<file path="src/rtl/fft_pkg.sv">
// Shared types and defaults for the butterfly-stage scheduler.
package fft_pkg;

  localparam int DEF_SIZE = 16;

  typedef enum logic [1:0] {
    ST_IDLE  = 2'd0,
    ST_FILL  = 2'd1,
    ST_BFLY  = 2'd2,
    ST_FLUSH = 2'd3
  } state_e;

endpackage

</file>
<file path="src/rtl/bfly_phase_cnt.sv">
// Frame-phase counter for bfly_sched: counts 0..2*SIZE-1 and wraps.
// Also flags zero, end of the first half, and end of the frame.
module bfly_phase_cnt
  import fft_pkg::*;
#(
  parameter int SIZE  = DEF_SIZE,
  parameter int CNT_W = $clog2(2 * SIZE)
) (
  input  logic             clk,
  input  logic             rst,
  input  logic             inc_i,
  input  logic             clr_i,
  output logic [CNT_W-1:0] cnt_o,
  output logic             zero_o,
  output logic             half_tc_o,
  output logic             full_tc_o
);

  logic [CNT_W-1:0] cnt_q, cnt_d;

  assign cnt_o     = cnt_q;
  assign zero_o    = (cnt_q == '0);
  assign half_tc_o = (cnt_q == CNT_W'(SIZE - 1));
  assign full_tc_o = (cnt_q == CNT_W'(2 * SIZE - 1));

  always_comb begin
    cnt_d = cnt_q;
    if (clr_i) begin
      cnt_d = '0;
    end else if (inc_i) begin
      cnt_d = full_tc_o ? '0 : cnt_q + CNT_W'(1);
    end
  end

  always_ff @(posedge clk or posedge rst) begin
    if (rst) cnt_q <= '0;
    else     cnt_q <= cnt_d;
  end

endmodule

</file>
<file path="src/rtl/bfly_sched.sv">
// Radix-2 SDF butterfly-stage scheduler: fill / butterfly / flush sequencing.
// Optional output frame_cnt is enabled by defining BFLY_SCHED_STATS_EN.
module bfly_sched
  import fft_pkg::*;
#(
  parameter int SIZE  = DEF_SIZE,
  parameter int CNT_W = $clog2(2 * SIZE)
) (
  input  logic                    clk,
  input  logic                    rst,
  input  logic                    din_valid,
  input  logic                    flush,
  output logic                    shift_en,
  output logic                    bfly_en,
  output logic                    out_sel,
  output logic                    dout_valid,
  output logic [$clog2(SIZE)-1:0] tw_idx,
  output logic                    frame_start,
  output logic                    busy,
  output logic                    err_drop
`ifdef BFLY_SCHED_STATS_EN
  ,
  output logic [15:0]             frame_cnt
`endif
);

  localparam int TW_W = $clog2(SIZE);

  state_e           state_q, state_d;
  logic             pending_q, pending_d;
  logic             cnt_inc, cnt_clr;
  logic [CNT_W-1:0] cnt_q;
  logic             cnt_zero, cnt_half, cnt_full;

  logic             shift_en_q, shift_en_d;
  logic             bfly_en_q, bfly_en_d;
  logic             out_sel_q, out_sel_d;
  logic             dout_valid_q, dout_valid_d;
  logic [TW_W-1:0]  tw_idx_q, tw_idx_d;
  logic             frame_start_q, frame_start_d;
  logic             busy_q;
  logic             err_drop_q, err_drop_d;

  bfly_phase_cnt #(
    .SIZE  (SIZE),
    .CNT_W (CNT_W)
  ) u_phase_cnt (
    .clk       (clk),
    .rst       (rst),
    .inc_i     (cnt_inc),
    .clr_i     (cnt_clr),
    .cnt_o     (cnt_q),
    .zero_o    (cnt_zero),
    .half_tc_o (cnt_half),
    .full_tc_o (cnt_full)
  );

  always_comb begin
    state_d       = state_q;
    pending_d     = pending_q;
    cnt_inc       = 1'b0;
    cnt_clr       = 1'b0;
    shift_en_d    = 1'b0;
    bfly_en_d     = 1'b0;
    out_sel_d     = 1'b0;
    dout_valid_d  = 1'b0;
    tw_idx_d      = '0;
    frame_start_d = 1'b0;
    err_drop_d    = 1'b0;
    case (state_q)
      ST_IDLE: begin
        if (din_valid) begin
          state_d       = ST_FILL;
          cnt_inc       = 1'b1;
          shift_en_d    = 1'b1;
          out_sel_d     = 1'b1;
          frame_start_d = 1'b1;
        end
      end
      ST_FILL: begin
        if (din_valid) begin
          shift_en_d    = 1'b1;
          out_sel_d     = 1'b1;
          dout_valid_d  = pending_q;
          frame_start_d = cnt_zero;
          cnt_inc       = 1'b1;
          if (cnt_half) begin
            state_d   = ST_BFLY;
            pending_d = 1'b0;
          end
        end else if (flush && cnt_zero && pending_q) begin
          // Only a frame boundary with differences still buffered can drain.
          state_d = ST_FLUSH;
          cnt_clr = 1'b1;
        end
      end
      ST_BFLY: begin
        if (din_valid) begin
          shift_en_d   = 1'b1;
          bfly_en_d    = 1'b1;
          dout_valid_d = 1'b1;
          tw_idx_d     = TW_W'(cnt_q - CNT_W'(SIZE));
          cnt_inc      = 1'b1;
          if (cnt_full) begin
            state_d   = ST_FILL;
            pending_d = 1'b1;
          end
        end
      end
      ST_FLUSH: begin
        shift_en_d   = 1'b1;
        out_sel_d    = 1'b1;
        dout_valid_d = 1'b1;
        err_drop_d   = din_valid;
        cnt_inc      = 1'b1;
        if (cnt_half) begin
          state_d   = ST_IDLE;
          pending_d = 1'b0;
          cnt_clr   = 1'b1;
        end
      end
      default: state_d = ST_IDLE;
    endcase
  end

  always_ff @(posedge clk or posedge rst) begin
    if (rst) begin
      state_q       <= ST_IDLE;
      pending_q     <= 1'b0;
      shift_en_q    <= 1'b0;
      bfly_en_q     <= 1'b0;
      out_sel_q     <= 1'b0;
      dout_valid_q  <= 1'b0;
      tw_idx_q      <= '0;
      frame_start_q <= 1'b0;
      busy_q        <= 1'b0;
      err_drop_q    <= 1'b0;
    end else begin
      state_q       <= state_d;
      pending_q     <= pending_d;
      shift_en_q    <= shift_en_d;
      bfly_en_q     <= bfly_en_d;
      out_sel_q     <= out_sel_d;
      dout_valid_q  <= dout_valid_d;
      tw_idx_q      <= tw_idx_d;
      frame_start_q <= frame_start_d;
      busy_q        <= (state_d != ST_IDLE);
      err_drop_q    <= err_drop_d;
    end
  end

`ifdef BFLY_SCHED_STATS_EN
  logic [15:0] frame_cnt_q;

  always_ff @(posedge clk or posedge rst) begin
    if (rst) begin
      frame_cnt_q <= '0;
    end else if (state_q == ST_BFLY && state_d == ST_FILL) begin
      frame_cnt_q <= frame_cnt_q + 16'd1;
    end
  end

  assign frame_cnt = frame_cnt_q;
`endif

  assign shift_en    = shift_en_q;
  assign bfly_en     = bfly_en_q;
  assign out_sel     = out_sel_q;
  assign dout_valid  = dout_valid_q;
  assign tw_idx      = tw_idx_q;
  assign frame_start = frame_start_q;
  assign busy        = busy_q;
  assign err_drop    = err_drop_q;

endmodule

</file>
<file path="config.mk">
export PLATFORM = asap7
export DESIGN_NAME = bfly_sched
export DESIGN_NICKNAME = d
export VERILOG_FILES = /design/src/rtl/fft_pkg.sv /design/src/rtl/bfly_phase_cnt.sv /design/src/rtl/bfly_sched.sv
export SDC_FILE = /design/constraint.sdc
export NUM_CORES = 1
export LEC_CHECK = 0
export ABC_AREA = 0
export ABC_CLOCK_PERIOD_IN_PS = 980
export BUFFER_PORTS_ARGS = -buffer_cell BUFx2_ASAP7_75t_R
export CAP_MARGIN = 20
export CORE_ASPECT_RATIO = 0.6
export CORE_UTILIZATION = 30
export CORNER = WC
export CTS_BUF_LIST = BUFx16f_ASAP7_75t_R
export CTS_CLUSTER_DIAMETER = 50
export DETAILED_ROUTE_END_ITERATION = 8
export MAX_ROUTING_LAYER = M5
export PLACE_DENSITY = 0.54
export SETUP_SLACK_MARGIN = 15.0
export SLEW_MARGIN = 30
export SYNTH_ARGS = -nofsm -noshare
export SYNTH_HDL_FRONTEND = slang
export SYNTH_SLANG_ARGS = --single-unit
</file>
<file path="constraint.sdc">
# times in ps, capacitances in fF
create_clock -name clk -period 980 [get_ports clk]
set_input_delay 196 -clock clk [delete_from_list [all_inputs] [get_ports clk]]
set_output_delay 196 -clock clk [all_outputs]
set_load 10 [all_outputs]
</file>
# --- Word-level counts from Yosys, hierarchy flattened ---
# Cells that the tools add are included.
# W data, S select, Z words.
totals:
  reg_bits: 19
  word_cells: 62
op_classes:
  mux: 31
  n_addsub: 2
  n_eq_ne: 8
  reduce_logical: 10
op_table:
  columns: ["operator", "n"]
  rows:
  - ["$mux W5", 3]
  - ["$mux W2", 7]
  - ["$mux W1", 12]
  - ["$mux W4", 2]
  - ["$pmux W1 S2", 4]
  - ["$pmux W2 S4", 1]
  - ["$pmux W1 S3", 2]
  - ["$add A5 B1 Y5 const B", 1]
  - ["$eq A5 B4 Y1 const B", 1]
  - ["$eq A5 B5 Y1 const B", 1]
  - ["$logic_not A5 Y1", 1]
  - ["$eq A2 B2 Y1 const B", 2]
  - ["$ne A2 B2 Y1 const B", 2]
  - ["$reduce_and A4 Y1", 1]
  - ["$reduce_bool A2 Y1", 2]
  - ["$sub A4 B1 Y4 const B", 1]
  - ["$reduce_bool A3 Y1", 1]
  - ["$reduce_or A3 Y1", 1]
  - ["$eq A2 B1 Y1 const B", 1]
  - ["$logic_and A1 B1 Y1", 2]
  - ["$logic_not A2 Y1", 1]
  - ["$ne A2 B1 Y1 const B", 1]
  - ["$reduce_or A2 Y1", 1]

# --- Logic depth before layout (Yosys ltp) ---
# Gate-level depths: netlist of the first run.
depth:
  depth_word: 7
  ltp_mapped: 6
  mapped_depth_nobuf: 5

# --- Hierarchy ---
# Synthesis of the first run repeated with hierarchy kept, for this count alone.
unflattened:
  hier_cells: 94
  hier_area_um2: 13.895
modules_own_cells:
  columns: ["mod", "seq_area_each_um2", "area_per_inst_um2", "cells_per_inst", "n_inst"]
  rows:
  - ["bfly_sched", 5.307, 9.725, 61, 1]
  - ["bfly_phase_cnt", 1.895, 4.170, 33, 1]

# --- Worst setup path after synthesis of the first run ---
# Ideal clock, no wire load.
synth_timing:
  path_type: "in2reg"
  from: "in din_valid"
  to: "reg pending_q"
  setup_ps: 39.1
  t_required_ps: 940.9
  path_stages: 5
  arrival_ps: 382.7
  path_slack_ps: 558.2
  path_cell_list: "BUFx3 > INVx1 > OR4x2 > AO21x1 > OAI21x1"
synth_between:
  elab_chain_len: 2
  elab_cells_between_ends: 3
  classes_between: "eq/ne (2); reduce/logical (1)"
synth_lines:
  columns: ["item", "line_no", "source"]
  rows:
  - ["start, declared", "bfly_sched.sv:11", "input logic din_valid,"]
  - ["$ne A2 B2 Y1 (no source line)", null, null]
  - ["$reduce_and A4 Y1 (no source line) (*)", null, null]
  - ["end signal, assigned", "bfly_sched.sv:140", "pending_q <= pending_d;"]
  - ["end, declared", "bfly_sched.sv:30", "logic pending_q, pending_d;"]
# Mark *: on every way between the ends. The rest lies on a longest branch, timed or not.
# A chain may end at the register's enable or synchronous reset.

# --- Worst setup path in the final report of the first run ---
layout_timing:
  from: "reg bfly_en_q (netlist: bfly_en)"
  to: "out bfly_en"
layout_lines:
  columns: ["item", "line_no", "source"]
  rows:
  - ["start, declared", "bfly_sched.sv:36", "logic bfly_en_q, bfly_en_d;"]
  - ["start signal, assigned", "bfly_sched.sv:142", "bfly_en_q <= bfly_en_d;"]
  - ["end, declared", "bfly_sched.sv:14", "output logic bfly_en,"]
# No word-level cell between the ends.

==> reports/metrics.yaml, run 1 <==
clock_network:
  clkLatencyLatePin_ps: 50
  cts_resized: 0
  path_clk_slew_ps: 14
  post_cts.repair.setup_buffers: 0
  cts_tree: "built"
  cts_root_buffer: "BUFx16f"
  clock_sinks: 19
  ctsHoldBuffers: 0
  cts_max_level: 1
  max-clock-path-buffers: 2
  numCtsBuffers: 3
critical_path:
  path_cells: "INVx1 > BUFx2"
  r2r-end: "state_q[0]"
  start_kind: "register"
  cp_slowest_cell: "DFFASRHQNx1"
  cp-startpoint: "bfly_en"
  rr_worst_depth: 4
  slowest_delay_ps: 84
  cp.required_ps: 784
  rrSetupSlack_ps: 604
  cp-endpoint: "bfly_en"
  cp_max_fo: 1
  rr_startpoint: "u_phase_cnt.cnt_o[0]"
  worstSetupPathType: "register to primary output"
  arrival_ps: 209
  endpoint_kind: "primary output"
sta:
  relSlewSlack_pct: 59.6
  layout_min_cycle_time_ps: 405
  drv_slew: 0
  worst_slew_pin_slew_ps: 129
  rsz0062_at_grt: "false"
  finalHoldViolCount: 0
  fmaxAchievable_mhz: 2470
  fin_setup_tns_ps: 0
  skew_ps: 1.67
  finalSetupViolations: 0
  min_period_over_period_pct: 41.4
die:
  die_x_um: 10.5
  start_util_pct: 31.8
  die_y_um: 7.12
  pin_count: 15
  die_area_um2: 75.0
  fp.coreArea_um2: 41.2
  floorplan.rows: 18
cells_and_area:
  finalNonFillerCells: 157
  final_cell_area_um2: 16.5
  fillers: 206
  diodes: 0
  drive_above_1_share_pct: 28.1
  final_nets: 126
  area_growth_pct: 25.7
synthesis:
  synth_area_leader_cell: "DFFASRHQNx1"
  synth_top_cell_area_share_pct: 54.9
  synth_area_per_cell_um2: 0.144
  seq_area_frac_synth_pct: 54.9
  ys_ff_latch: 19
  ys_types: 25
  synth_fa_ha_area_share_pct: 0
  netlist_area_um2: 13.1
  synth_comb_area_leader: "simple AND/OR/NAND/NOR gates"
  synth_xor_area_share_pct: 2.45
  synth-simple-area-share_pct: 17.1
  synthCells: 91
  yosys_warnings: 1
  synth_area_leaders: "DFFASRHQNx1 55%, INVx1 7.0%, NOR2x1 6.7%"
  synth_compound_area_share_pct: 13.7
place:
  dp_hpwl_um: 161
  portBuffers: 14
  gp_congestion: 0.508
  placed_area_um2: 15.5
  dp.cells: 153
drt:
  top_layer: "M5"
  wl_m4_um: 22
  dr_total_vias: 811
  via_per_inst: 5.17
  detail-route-antenna-nets: 0
  routed-wl-m3_um: 90
  drt_iter0_drc: 34
  drcViolationCount: 0
  drt-pass1-iter-count: 3
  wl_m2_um: 95
  routed_wl_um: 214
  wl_per_cell_um: 1.36
power_and_ir_drop:
  max-vdd-ir-drop_uv: 1340
  power.density_nw_per_um2: 5260
  leakage_uw: 0.153
  p_total_uw: 86.6
global_routing:
  grt_overflow: 0
  grt_first_pass_wirelength_um: 360
  grt_usage_pct: 5.04
  grt_max_degree: 20
  grt_pass1_vias: 742
min_path:
  holdCritPathClass: "register to register"
run:
  max_cap_violations: 0
outcome:
  status: "finished clean"
==> state kept, by name (all words and copies together), names as in the netlist <==
register / flops
dout_valid: 1
bfly_en: 1
state_q: 2
shift_en: 1
frame_start: 1
err_drop: 1
pending_q: 1
u_phase_cnt.cnt_o: 5
out_sel: 1
busy: 1
tw_idx: 4
==> power by group <==
part / total [µW] / switching, µW / internal [µW]
clock network: 23.6 / 6.86 / 16.7
logic: 31.2 / 18.3 / 12.8
registers: 31.8 / 7.53 / 24.3
total: 86.6 / 32.6 / 53.8
==> worst max-delay path, delay by kind of cell (launching register included) <==
kind                   cells  cell delay [ps]
flip-flops                 1               84
buffers and inverters      2               75
==> area by class of cell <==
cell class / instances / area, µm² / area share (%)
clock buffer: 3 / 0.962 / 5.84
clock inverter: 1 / 0.0583 / 0.354
inverter: 22 / 0.991 / 6.02
multi-input combinational: 43 / 4.36 / 26.5
sequential: 19 / 7.20 / 43.7
tap: 36 / 1.05 / 6.37
tie: 19 / 0.831 / 5.04
timing repair buffer: 14 / 1.02 / 6.19
==> worst min path at each step <==
stage / startpoint / endpoint / slack [ps] / cells after the start
floorplan: pending_q / pending_q / 87 / 1
global placement: pending_q / pending_q / 90 / 1
detailed placement: pending_q / pending_q / 92 / 1
CTS: pending_q / pending_q / 93 / 1
global route: pending_q / pending_q / 95 / 1
finish: pending_q / pending_q / 92 / 1
==> stage by stage <==
stage	setup slack [ps]	hold slack, ps	utilization [%]
6_report	575	91.7	40.0
5_1_grt	566	95.1	40.0
4_1_cts	572	92.9	40.0
3_5_place_dp	531	92.4	37.5
3_3_place_gp	537	90.5	37.5
2_1_floorplan	558	86.7	-
==> synth_stat cells (all sizes together) <==
| cell type | n |
|---|---|
| OR4 | 4 |
| INV | 22 |
| TIEHI | 1 |
| NOR2 | 10 |
| OA211 | 2 |
| OAI21 | 1 |
| OA21 | 4 |
| AND3 | 1 |
| AO22 | 1 |
| AO32 | 1 |
| AND2 | 3 |
| AND5 | 2 |
| OR2 | 1 |
| XNOR2 | 2 |
| AOI22 | 1 |
| DFFASRHQN | 19 |
| AOI21 | 1 |
| NAND2 | 2 |
| OR3 | 1 |
| BUF | 6 |
| AO21 | 6 |
==> logic make-up (layout without fill, tap and decap cells) <==
group           Yosys count  count (layout)
compound gates           17              17
xor+xnor                  2               2
buf+inv                  28              40
flops                    19              19
other cells               1              19
simple gates             24              24
==> routing by layer <==
layer	GRT usage, %	vias up
M5	1.29	0
M2	8.76	436
M7	-	-
M4	2.50	9
M3	6.56	43
M6	-	0
M1	-	323
==> cells in the final DEF, fill, tap and decap left out <==
master       count
INVx1           20
DFFASRHQNx1     19
TIEHIx1         19
BUFx2           14
NOR2x1          10
AO21x1           6
OA21x2           4
INVx2            3
AND2x2           3
BUFx16f          3
XNOR2x2          2
OR4x1            2
OR4x2            2
NAND2x1          2
OA211x2          2
AND5x1           2
OR2x2            1
AOI21x1          1
OAI21x1          1
AOI22x1          1
OR3x1            1
AND3x1           1
AO32x1           1
AO22x1           1
Note: power is estimated with default switching activity, not from simulation.
==> run 2: changes to the inputs <==
- ABC_CLOCK_PERIOD_IN_PS: 980 -> 370
- PLACE_DENSITY: 0.54 -> 0.56
- clock period: 980 -> 370 ps (I/O delays scaled with it)
==> run 2 against run 1 <==
Clock power increased to 2.6 times the previous value. Utilization increased by 1.5 points. Sequential power increased by 130%. First-iteration DRC count decreased by 2.9%. Hold slack got worse by 35 ps. Non-clock buffer count increased by 8. Wire length increased by 4.7%. Final cell count increased by 5.1%. Final area increased by 3.6%. Setup slack got worse by 540 ps. Critical path type is now register to register.
==> reports/metrics.yaml, run 2 (synthesized netlist as in run 1, its figures left out) <==
clock_network:
  cts_root_buffer: "BUFx16f"
  path_clk_slew_ps: 14  # about the same
  clkLatencyLatePin_ps: 50  # about the same
  post_cts.repair.setup_buffers: 0  # unchanged
  clock_sinks: 19  # unchanged
  max-clock-path-buffers: 2  # unchanged
  numCtsBuffers: 3  # unchanged
  cts_resized: 0  # unchanged
  cts_tree: "built"
  ctsHoldBuffers: 0  # unchanged
  cts_max_level: 1  # unchanged
cells_and_area:
  fillers: 220  # +6.8%
  layout_common_cells: "21 x BUFx2, 20 x INVx1, 19 x DFFASRHQNx1, 19 x TIEHIx1, 10 x NOR2x1"
  largest_reg_flops: 5  # unchanged
  final_core_util_pct: 41.4  # +1.5 points
  final_nets: 134  # +6.3%
  finalNonFillerCells: 165  # +5.1%
  drive_above_1_share_pct: 32.6  # +4.5 points
  mostFrequentLayoutCell: "BUFx2"
  area_growth_pct: 30.3
  diodes: 0  # unchanged
die:
  pin_count: 15  # unchanged
  die_y_um: 7.12  # unchanged
  fp.coreArea_um2: 41.2  # unchanged
  start_util_pct: 31.8  # unchanged
  die_area_um2: 75.0  # unchanged
  die_x_um: 10.5  # unchanged
  floorplan.rows: 18  # unchanged
global_routing:
  grt_pass1_vias: 794  # +7.0%
  grt_usage_pct: 5.25  # +0.20 points
  grt_overflow: 0  # unchanged
  grt_max_degree: 20  # unchanged
  grt_first_pass_wirelength_um: 379  # +5.3%
power_and_ir_drop:
  max-vdd-ir-drop_uv: 4510  # +240%
  leakage_uw: 0.163  # +6.3%
  power.density_nw_per_um2: 14000  # +170%
critical_path:
  worstSetupPathType: "register to register"
  cp_max_fo: 5  # +4
  endpoint_kind: "register"
  arrival_ps: 351  # +141 ps
  rr_worst_depth: 4  # unchanged
  start_kind: "register"
  cp.required_ps: 387  # -397 ps
  rrSetupSlack_ps: 36  # -568 ps
sta:
  fin_setup_tns_ps: 0  # unchanged
  fmaxAchievable_mhz: 2990
  finalSetupViolations: 0  # unchanged
  layout_min_cycle_time_ps: 334
  relSlewSlack_pct: 60.6  # +0.94 points
  worst_slew_pin_slew_ps: 126  # -3.02 ps
  rsz0062_at_grt: "false"
  skew_ps: 2.18  # +0.504 ps
  min_period_over_period_pct: 90.3
  drv_slew: 0  # unchanged
  whs_ps: 56.8  # -34.9 ps
  setup_ws_ps: 36.0  # -539 ps
  finalHoldViolCount: 0  # unchanged
drt:
  wl_per_cell_um: 1.36  # -0.40%
  via_per_inst: 5.16  # -0.16%
  dr_total_vias: 851  # +4.9%
  drt_iter0_drc: 33  # -2.9%
  routed_wl_um: 224  # +4.7%
  detail-route-antenna-nets: 0  # unchanged
  drt-pass1-iter-count: 3  # unchanged
  drcViolationCount: 0  # unchanged
place:
  gp_congestion: 0.516  # +1.7%
  dp_worst_setup_slack_ps: 35.2  # -496 ps
  dp.cells: 161  # +5.2%
  dp_hpwl_um: 173  # +7.9%
  portBuffers: 14  # unchanged
min_path:
  holdCritPathClass: "input pin to asynchronous set/reset pin"
run:
  max_cap_violations: 0  # unchanged
outcome:
  status: "finished clean"
[run 2: cell count changes in the layout (fill, tap and decap cells not counted)]
cell / change
BUFx2: +7
BUFx3: +1
[run 2: area by class of cell]
cell class,instances,area (µm²),share of cell area (%)
tie,19,0.831,4.87
timing repair buffer,22,1.62,9.48
inverter,22,1.01,5.89
tap,36,1.05,6.15
multi-input combinational,43,4.36,25.5
clock inverter,1,0.0437,0.256
sequential,19,7.20,42.2
clock buffer,3,0.962,5.64
[run 2: critical path, stage by stage (launching register included)]
cell and delay, ps:
DFFASRHQNx1 92, OR4x1 84, OR4x2 75, AO21x1 37, OAI21x1 13
[run 2: power breakdown]
part | internal, µW | switching (µW) | total (µW)
combinational | 41.1 | 61.4 | 103
clock | 44.2 | 17.4 | 61.7
sequential | 64.3 | 9.74 | 74.0
total | 150 | 88.6 | 238
[run 2: metal layers]
metal / GRT usage, % / up-vias / wire length [µm]
M7: - / - / 0
M1: - / 339 / -
M2: 10.6 / 464 / 104
M4: 2.34 / 6 / 26
M5: 0.529 / 0 / 3
M3: 6.30 / 42 / 90
M6: - / 0 / 0
[run 2: worst paths after layout]
path                                        endpoint                  from
worst max-delay path                       pending_q  u_phase_cnt.cnt_o[3]
worst min-delay path                     frame_start                   rst
worst max register to register             pending_q  u_phase_cnt.cnt_o[3]
worst min register to register             pending_q             pending_q
max in group asynchronous       u_phase_cnt.cnt_o[2]                   rst
min in group clk                          state_q[1]                 flush
[run 2: through the flow]
step	total power, µW	instance area (µm²)
after global routing	247	17.1
final	238	17.1
after detailed placement	178	16.1
after floorplan	160	13.9
after CTS	240	17.1
after global placement	177	16.1
